`src/rtl/if_stage.sv`:
```
// Fetch stage: registers the pre-IF PC and its same-cycle SRAM word, offers it to ID,
// and blocks on ADEF faults until a redirect. Optional counters under IF_PERF_CNT_EN.
module if_stage #(
   parameter logic [31:0] NOP_INST   = 32'h03400000,
   parameter logic [5:0]  ECODE_ADEF = 6'h08
) (
   input  logic        clk,
   input  logic        reset,
   input  logic        pre_valid,
   input  logic [31:0] pre_pc,
   input  logic        pre_excp_adef,
   input  logic [31:0] inst_sram_rdata,
   input  logic        ds_allowin,
   input  logic        br_taken_cancel,
   input  logic        excp_flush,
   input  logic        ertn_flush,
   output logic        fs_allowin,
   output logic        fs_stall,
   output logic        fs_to_ds_valid,
   output logic [31:0] fs_pc,
   output logic [31:0] fs_inst,
   output logic        fs_excp,
   output logic [5:0]  fs_ecode
`ifdef IF_PERF_CNT_EN
   ,
   output logic [31:0] fs_cnt_fetch,
   output logic [31:0] fs_cnt_stall,
   output logic [31:0] fs_cnt_flush
`endif
);

   typedef enum logic [0:0] {
      RUN        = 1'b0,
      EXCP_BLOCK = 1'b1
   } state_t;

   state_t      r_state;
   state_t      w_nextState;

   logic        r_fsValid;
   logic [31:0] r_fsPc;
   logic [31:0] r_fsInst;
   logic        r_fsExcp;
   logic [5:0]  r_fsEcode;

   logic        w_flush;
   logic        w_allowin;
   logic        w_capture;
   logic        w_drain;

   assign w_flush   = br_taken_cancel | excp_flush | ertn_flush;
   assign w_capture = pre_valid & w_allowin & ~w_flush;
   assign w_drain   = r_fsValid & ds_allowin & ~w_capture;

   always_ff @(posedge clk) begin
      if (reset) begin
         r_state <= RUN;
      end else begin
         r_state <= w_nextState;
      end
   end

   // Only a redirect releases the ADEF block; the faulting instruction draining does not.
   always_comb begin
      w_nextState = r_state;
      if (w_flush) begin
         w_nextState = RUN;
      end else if (w_capture && pre_excp_adef) begin
         w_nextState = EXCP_BLOCK;
      end
   end

   always_comb begin
      w_allowin = 1'b0;
      if (r_state == RUN) begin
         w_allowin = ~r_fsValid | ds_allowin;
      end
   end

   always_ff @(posedge clk) begin
      if (reset) begin
         r_fsValid <= 1'b0;
         r_fsPc    <= 32'd0;
         r_fsInst  <= 32'd0;
         r_fsExcp  <= 1'b0;
         r_fsEcode <= 6'd0;
      end else if (w_flush) begin
         r_fsValid <= 1'b0;
      end else if (w_capture) begin
         r_fsValid <= 1'b1;
         r_fsPc    <= pre_pc;
         if (pre_excp_adef) begin
            r_fsInst  <= NOP_INST;
            r_fsExcp  <= 1'b1;
            r_fsEcode <= ECODE_ADEF;
         end else begin
            r_fsInst  <= inst_sram_rdata;
            r_fsExcp  <= 1'b0;
            r_fsEcode <= 6'd0;
         end
      end else if (w_drain) begin
         r_fsValid <= 1'b0;
      end
   end

   assign fs_allowin     = w_allowin;
   assign fs_stall       = ~w_allowin;
   assign fs_to_ds_valid = r_fsValid & ~w_flush;
   assign fs_pc          = r_fsPc;
   assign fs_inst        = r_fsInst;
   assign fs_excp        = r_fsExcp;
   assign fs_ecode       = r_fsEcode;

`ifdef IF_PERF_CNT_EN
   logic [31:0] r_cntFetch;
   logic [31:0] r_cntStall;
   logic [31:0] r_cntFlush;

   always_ff @(posedge clk) begin
      if (reset) begin
         r_cntFetch <= 32'd0;
         r_cntStall <= 32'd0;
         r_cntFlush <= 32'd0;
      end else begin
         if (w_capture) begin
            r_cntFetch <= r_cntFetch + 32'd1;
         end
         if (pre_valid && !w_allowin && !w_flush) begin
            r_cntStall <= r_cntStall + 32'd1;
         end
         if (w_flush) begin
            r_cntFlush <= r_cntFlush + 32'd1;
         end
      end
   end

   assign fs_cnt_fetch = r_cntFetch;
   assign fs_cnt_stall = r_cntStall;
   assign fs_cnt_flush = r_cntFlush;
`endif

endmodule

```
`config.mk`:
```
export PLATFORM = ihp-sg13g2
export DESIGN_NAME = if_stage
export DESIGN_NICKNAME = d
export VERILOG_FILES = /design/src/rtl/if_stage.sv
export SDC_FILE = /design/constraint.sdc
export NUM_CORES = 1
export LEC_CHECK = 0
export ABC_AREA = 1
export ABC_CLOCK_PERIOD_IN_PS = 1500
export BUFFER_PORTS_ARGS = -buffer_cell sg13g2_buf_2
export CAP_MARGIN = 15
export CORE_MARGIN = 20
export CORE_UTILIZATION = 30
export DETAILED_ROUTE_END_ITERATION = 8
export PLACE_DENSITY_LB_ADDON = 0.25
export SYNTH_ARGS = -nofsm -noshare
export SYNTH_HDL_FRONTEND = slang
export SYNTH_SLANG_ARGS = --single-unit
```
`constraint.sdc`:
```
create_clock -name clk -period 1.5 [get_ports clk]
set_input_delay 0.45 -clock clk [delete_from_list [all_inputs] [get_ports clk]]
set_output_delay 0.45 -clock clk [all_outputs]
set_load 0.01 [all_outputs]
```
==> results of run 1 <==
## power by group
group	switching (W)	internal, W
Sequential	0.0000190	0.00249
Clock	0.000676	0.00162
Combinational	0.000165	0.000141
Total	0.000860	0.00425
## per-stage QoR
| stage | utilization, % | cells |
|---|---|---|
| final | 44.3 | 631 |
| after global placement | 40.2 | 601 |
| after CTS | 44.3 | 631 |
| after floorplan | - | 445 |
| after global routing | 44.3 | 631 |
| after detailed placement | 40.2 | 601 |
## Yosys cell counts
library cell / n / share of area, %
buf_2: 4 / 0.59
a21oi_1: 1 / 0.15
inv_2: 1 / 0.12
buf_8: 10 / 3.8
nor2_2: 2 / 0.35
dfrbpq_1: 67 / 53
nor2b_1: 9 / 1.3
nand2_1: 78 / 9.2
buf_4: 2 / 0.47
buf_1: 19 / 2.2
tiehi: 1 / 0.12
nand3_1: 2 / 0.30
nor3_1: 39 / 5.8
inv_1: 4 / 0.35
nor2_1: 96 / 11
nand2b_1: 1 / 0.15
nor3_2: 38 / 10
tielo: 1 / 0.12
## layout make-up
class	instances	share of cell area, %
flip-flops and latches	67	37.1
multi-input cells	266	26.9
repair buffers	191	20.4
clock buffers	17	8.48
tie cells	72	5.91
clock inverters	13	0.800
inverters	5	0.328
## state kept, by name, summed over array words and instances (netlist names)
register and cells:
fs_ecode 1, r_fsValid 1, r_state 1, fs_inst 32, fs_pc 32
## cell families (layout without fill, tap and decap cells)
logic type | after synthesis | in the layout | share of synthesized area (%)
flip-flops | 67 | 67 | 53.4
AO/OA/AOI/OAI | 1 | 1 | 0.148
other | 2 | 72 | 0.236
buffers and inverters | 40 | 226 | 7.62
AND/OR/NAND/NOR | 265 | 265 | 38.6
## how the worst min path moves through the flow
| stage | start | end | slack (ps) | depth (start not counted) |
|---|---|---|---|---|
| 6_report | fs_inst[26] | fs_inst[26] | 310 | 2 |
| 5_1_grt | reset | fs_pc[7] | 320 | 2 |
| 3_5_place_dp | fs_inst[26] | fs_inst[26] | 300 | 2 |
| 2_1_floorplan | r_state | r_state | 280 | 2 |
| 4_1_cts | fs_inst[4] | fs_inst[4] | 310 | 2 |
| 3_3_place_gp | fs_inst[19] | fs_inst[19] | 300 | 2 |
## routing by layer
metal / track usage, % / vias up / wire [µm]
Metal1: - / 1671 / -
Metal2: 13.6 / 1251 / 7310
Metal3: 10.8 / 6 / 7340
Metal4: 0 / 0 / 35
Metal5: 0 / - / 0
## worst max-delay path: stages
cell and delay (ps):
buf_2 60, inv_1 30, nand2_1 70, nand2b_2 70, buf_1 110, inv_1 60, buf_2 90
## what timing repair did
| action | in CTS | in global routing |
|---|---|---|
| gates resized for setup | 0 | 1 |
| hold buffers | 0 | 0 |
| endpoints found under the setup margin | 0 | 1 |
==> run metrics, run 1 <==
DR DRC count 0; Slew @ Worst Pin 245 ps; Seq/Total Area, Yosys 53.4%; synth warn 1; Worst Setup EP fs_allowin; Antenna Cells 0; Hold Violations, Final 0; Setup TNS Final 0 ps; GRT Residual Overflow 0; max-slew violation count 0; pins over their fanout limit 1; DRT iter0 DRCs 63; Reg2Reg Depth 8; crit path DAT 950 ps; total power 0.00511 W; P_leak 742 nW; sequential cell area 3280 µm²; drt first pass iters 4; PortBufs 140; Final Critical Period 1400 ps; WL/cell 23.3 µm; worst slack, placed -19.6 ps; initial antenna violation count 0; largest net degree at the start of global routing 17; Inserted Clock Buffers 17; VDD IR max 7550 µV; htree depth 4; RSZ-0062 raised after global routing false; Post-DRT Antenna Nets 0; detailed placer's ending HPWL 12000 µm; Die Wd 183 µm; most frequent cells in the layout buf_2 (147), nor2_1 (96), nand2_1 (78); final worst-path cycle share 93.1%; final WL 14700 µm; fillcell total 1260; reg2reg start r_fsValid; Post-Synthesis Cells 375; cell area after layout 8840 µm²; Netlist cell types 18; Initial Util 30.8%; mapped cell area 6140 µm²; # Post-CTS Setup Buffers 0; critical path type primary input to output pin; die height 183 µm; commonest non-fill, non-tap cell in the layout buf_2; overall global routing resource usage 6.03%; Critical Path Start ds_allowin; CTS tree built; f_max 0.716 GHz; vias in the first global route 3348; Pwr Density 578 nW/µm²; # setup viols final 0; number of core rows 37; first-pass GRT wire length 22500 µm; area of the multi-input gates 2380 µm²; Final Worst Setup Slack 104 ps; Placeable Area 19900 µm²; RR Endpoint fs_inst[2]; required time of the critical path 1050 ps; maximum root-to-sink buffer count 2; endpoint class of the critical path output pin; critical path peak fanout 5; share of post-route cells with drive strength above 1 33.9%; Clock Skew 4.14 ps; global placement routability congestion 0.575; status finished, violations left; synthesis-to-finish area growth 44.0%; CTS Sinks 67; #FFs+latches synth 67; root buffer selected by CTS buf_8; # IOs 146; Vias 2928; nature of the critical path startpoint primary input; clk slew on worst S/H paths 30 ps; vias per cell 4.64; syn_area_per_cell 16.4 µm²; placed cell area 8020 µm²; max-cap violations 0; HP Class flop to flop; tapcells inserted 0; full die area 33500 µm²; failing checks max-fanout violations; smallest hold slack 305 ps; Slew HR 90.2%; Post-layout nets 692; r2r setup slk 460 ps; Skew-Pair Late Insertion Delay 290 ps
Note: power is estimated with default switching activity, not from simulation.
==> run 2, diff against run 1 <==
ABC_CLOCK_PERIOD_IN_PS = 1720   (was 1500)
CORE_MARGIN = default   (was 20)
clock period = 1.72 ns   (was 1.5 ns; I/O delays follow)
==> run metrics, run 2 (same netlist as run 1, synthesis figures left out) <==
fillcell total 1256; Hold Violations, Final 0; PortBufs 140; Slew HR 90.0%; Initial Util 30.8%; required time of the critical path 1200 ps; overall global routing resource usage 5.95%; vias per cell 4.71; Final Critical Period 1500 ps; RSZ-0062 raised after global routing false; drt first pass iters 4; Psw 0.000742 W; global placement routability congestion 0.546; reg2reg start r_fsValid; critical path peak fanout 5; Routed Metal2 length 7060 µm; root buffer selected by CTS buf_8; Comb pwr share 5.8%; detailed placer's ending HPWL 11400 µm; # IOs 146; endpoint class of the critical path output pin; Placeable Area 19900 µm²; VDD IR max 19200 µV; Post-CTS Hold Buffers 0; final worst-path cycle share 87.2%; placed cell area 7860 µm²; Sequential Power Share 49.3%; Post-DRT Antenna Nets 0; CTS tree built; HP Class flop to flop; htree depth 4; Sw Ratio 16.7%; crit path DAT 980 ps; cell area after layout 8680 µm²; Skew-Pair Late Insertion Delay 290 ps; critical path type primary input to output pin; full die area 31700 µm²; share of post-route cells with drive strength above 1 32.9%; largest net degree at the start of global routing 17; vias in the first global route 3170; CTS Sinks 67; maximum root-to-sink buffer count 2; DRT iter0 DRCs 72; GRT Residual Overflow 0; Setup TNS Final 0 ps; # Post-CTS Setup Buffers 0; max-cap violations 0; nature of the critical path startpoint primary input; f_max 0.667 GHz; routed wl Metal4 58 µm; Post-layout nets 685; WL/cell 22.4 µm; die height 178 µm; P_leak 751 nW; synthesis-to-finish area growth 41.3%; status finished, violations left; Critical Path Start ds_allowin; max-slew violation count 0; Pint 0.00370 W; tapcells inserted 0; final WL 14000 µm; Worst Hold Launch r_state; Inserted Clock Buffers 17; commonest non-fill, non-tap cell in the layout buf_2; Pwr Density 512 nW/µm²; DR WL Metal3 6860 µm; pins over their fanout limit 1; Slew @ Worst Pin 251 ps; Clk pwr share 44.9%; Antenna Cells 0; first-pass GRT wire length 21000 µm; smallest hold slack 306 ps; Die Wd 178 µm; Vias 2940; failing checks max-fanout violations; number of core rows 37; post-CTS sizing 0; Clock Skew 7.66 ps; DR DRC count 0; initial antenna violation count 0; clk slew on worst S/H paths 30 ps; # setup viols final 0; most frequent cells in the layout buf_2 (144), nor2_1 (96), nand2_1 (78)
-- run 2: worst paths after layout --
check	depth (start not counted)	end	slack, ps
worst min-delay path	2	r_state	310
worst max register to register	7	fs_pc[22]	590
worst max-delay path	6	fs_allowin	220
worst min register to register	2	r_state	310
-- run 2: power by group through the flow --
stage               clock [W]  sequential, W  combinational, W
floorplan                   0        0.00221          0.000134
global placement            0        0.00221          0.000256
detailed placement          0        0.00221          0.000259
CTS                   0.00205        0.00219          0.000260
global route          0.00211        0.00219          0.000290
finish                0.00200        0.00219          0.000258
-- run 2: routing by layer --
metal / share of wire (%) / track usage (%)
Metal5: 0 / 0
Metal4: 0.41 / 0
Metal3: 49 / 10.7
Metal2: 51 / 13.3
-- run 2: final cells by class --
type	instances	area, µm²	area share [%]
Inverter	5	29.0	0.335
Clock buffer	17	749	8.64
Sequential cell	67	3280	37.8
Timing Repair Buffer	184	1650	19.0
Tie cell	72	523	6.02
Multi-Input combinational cell	266	2380	27.4
Clock inverter	13	70.8	0.816
-- run 2: critical path: stages --
cell      delay (ps)
buf_2             50
inv_1             40
nand2_1           50
nand2b_1         150
inv_1             80
buf_2            100
-- run 2: stage by stage --
stage | total power (W) | std cells | utilization (%) | worst slack [ps]
floorplan | 0.00235 | 445 | - | 302
global placement | 0.00246 | 594 | 39.4 | 142
detailed placement | 0.00247 | 594 | 39.4 | 132
CTS | 0.00450 | 624 | 43.5 | 221
global route | 0.00459 | 624 | 43.5 | 160
finish | 0.00444 | 624 | 43.5 | 220
==> run 3, diff against run 2 <==
ABC_AREA = default   (was 1)
ABC_CLOCK_PERIOD_IN_PS = 1220   (was 1720)
CORE_UTILIZATION = 25   (was 30)
clock period = 1.22 ns   (was 1.72 ns; I/O delays follow)
==> run metrics, run 3 <==
Sw Ratio 16.2%; DRT iter0 DRCs 74; Max stage delay cell, worst path buf_1; clk slew on worst S/H paths 30 ps; VDD IR max 5290 µV; required time of the critical path 850 ps; Psw 0.00101 W; critical path peak fanout 3; DR DRC count 0; HP Class primary input to flop; DR WL Metal3 5920 µm; hold depth 3; Antenna Cells 0; Clk pwr share 45.3%; fillcell total 1647; Vias 2707; Inserted Clock Buffers 17; htree depth 4; Top Family by Delay on Critical Path buffers and inverters; failing checks max-fanout violations; Placeable Area 25400 µm²; P_leak 1070 nW; Commonest cells post-synth nor2b_1 (98), dfrbpq_1 (67), mux2_1 (63), inv_1 (29), nor3_1 (26); Initial Util 25.3%; Final Critical Period 1180 ps; Routed Metal2 length 7980 µm; initial antenna violation count 0; Reg2Reg Depth 9; syn_area_per_cell 18.9 µm²; Pint 0.00523 W; full die area 38100 µm²; worst slack, placed -28.3 ps; most frequent cells in the layout buf_2 (151), nor2b_1 (98), tiehi (67); commonest non-fill, non-tap cell in the layout buf_2; Clock Skew 2.15 ps; CTS tree built; critical path type primary input to output pin; synthesis-to-finish area growth 43.4%; RSZ-0062 raised after global routing true; top-count cell post-synth nor2b_1; global placement routability congestion 0.537; endpoint class of the critical path output pin; final core utilization 36.3%; Post-layout nets 663; Comb pwr share 6.1%; WP buf/inv 3; overall global routing resource usage 5.06%; Most Frequent Cell on Critical Path buf_2; die height 195 µm; Die Wd 195 µm; #FFs+latches synth 67; drt first pass iters 4; pins over their fanout limit 1; number of core rows 42; GRT Residual Overflow 0; Slew HR 91.8%; Seq/Total Area, Yosys 51.1%; share of the synthesized area in the top cell type 51.1%; routed wl Metal4 80 µm; WL/cell 23.2 µm; Synth area leaders dfrbpq_1 (51%), mux2_1 (18%), nor2b_1 (14%), buf_16 (4.2%), nor3_1 (3.7%); Post-synth top flop dfrbpq_1; vias per cell 4.50; Post-DRT Antenna Nets 0; maximum root-to-sink buffer count 2; # setup viols final 0; detailed placer's ending HPWL 11400 µm; Post-Synthesis Cells 339; Hold Violations, Final 0; share of post-route cells with drive strength above 1 32.1%; slowest stage delay, CP 110 ps; crit path DAT 810 ps; Slew @ Worst Pin 205 ps; post-synth top area cell dfrbpq_1; max-slew violation count 0; Netlist cell types 20; largest net degree at the start of global routing 17; nature of the critical path startpoint primary input; PortBufs 140; vias in the first global route 3022; final WL 14000 µm; root buffer selected by CTS buf_8; # IOs 146; first-pass GRT wire length 21200 µm; CTS Sinks 67; Sequential Power Share 48.6%; Final Worst Setup Slack 44.4 ps; Cell Chain, Critical Path buf_2 > nor3_2 > buf_1 > and2_1 > buf_2; synth warn 1; tapcells inserted 0; Post-CTS Hold Buffers 0; final worst-path cycle share 96.4%; Critical Path Stages 5; status finished, violations left; f_max 0.851 GHz; smallest hold slack 328 ps; Skew-Pair Late Insertion Delay 290 ps; max-cap violations 0; Pwr Density 678 nW/µm²; mapped cell area 6420 µm²
## run 3: cell count changes after synthesis, sizes merged
| cell | delta |
|---|---|
| nor2 | -91 |
| nor2b | +90 |
| nand2 | -77 |
| mux2 | +65 |
| nor3 | -50 |
| inv | +24 |
| and2 | +4 |
| buf | -4 |
| a21oi | +1 |
| and3 | +1 |
| nand2b | +1 |
## run 3: layer usage
| layer | vias up | global-route usage, % | part of all wire, % |
|---|---|---|---|
| Metal5 | - | 0 | 0 |
| Metal2 | 1117 | 13.0 | 57 |
| Metal4 | 0 | 0 | 0.57 |
| Metal3 | 11 | 7.79 | 42 |
| Metal1 | 1579 | - | - |
## run 3: path summary, 6_finish.rpt
kind,startpoint,to,slack (ps)
hold / removal,pre_pc[0],fs_pc[0],330
setup / recovery,br_taken_cancel,fs_to_ds_valid,40
setup reg to reg,r_fsValid,fs_inst[25],100
hold reg to reg,r_state,r_state,340
## run 3: cell type report
| cell class | count | area (µm²) | share of cell area (%) |
|---|---|---|---|
| clock buffer | 17 | 749 | 8.14 |
| clock inverter | 13 | 70.8 | 0.768 |
| inverter | 29 | 160 | 1.73 |
| multi-input combinational | 210 | 2500 | 27.2 |
| sequential | 67 | 3280 | 35.7 |
| tie | 72 | 523 | 5.67 |
| timing repair buffer | 194 | 1920 | 20.9 |
## run 3: logic make-up after synthesis
family	count (synthesis)	synth area share, %
compound gates	2	0.282
buf+inv	60	9.77
flops	67	51.1
mux	65	18.4
other cells	2	0.226
simple gates	143	20.2
## run 3: timing repair
action	in CTS	in global routing
endpoints found under the setup margin	0	2
resized for setup	0	6
setup buffers	0	6
## run 3: worst min-delay path: cells and delay by family
kind	cells	cell delay (ps)
buf+inv	1	50
simple gates	1	60
mux	1	100
## run 3: power groups by stage
stage               Sequential [W]  Clock [W]  Combinational (W)
CTS                        0.00304    0.00291           0.000382
detailed placement         0.00306          0           0.000381
global route               0.00304    0.00302           0.000421
global placement           0.00306          0           0.000379
floorplan                  0.00307          0           0.000210
finish                     0.00304    0.00283           0.000381
## run 3: through the flow
step	cells	total power [W]	setup TNS, ps	instance area (µm²)
3_3_place_gp	566	0.00344	-216	8320
3_5_place_dp	566	0.00344	-377	8320
4_1_cts	596	0.00633	0	9140
5_1_grt	602	0.00647	-104	9210
2_1_floorplan	409	0.00328	0	6930
6_report	602	0.00624	0	9210
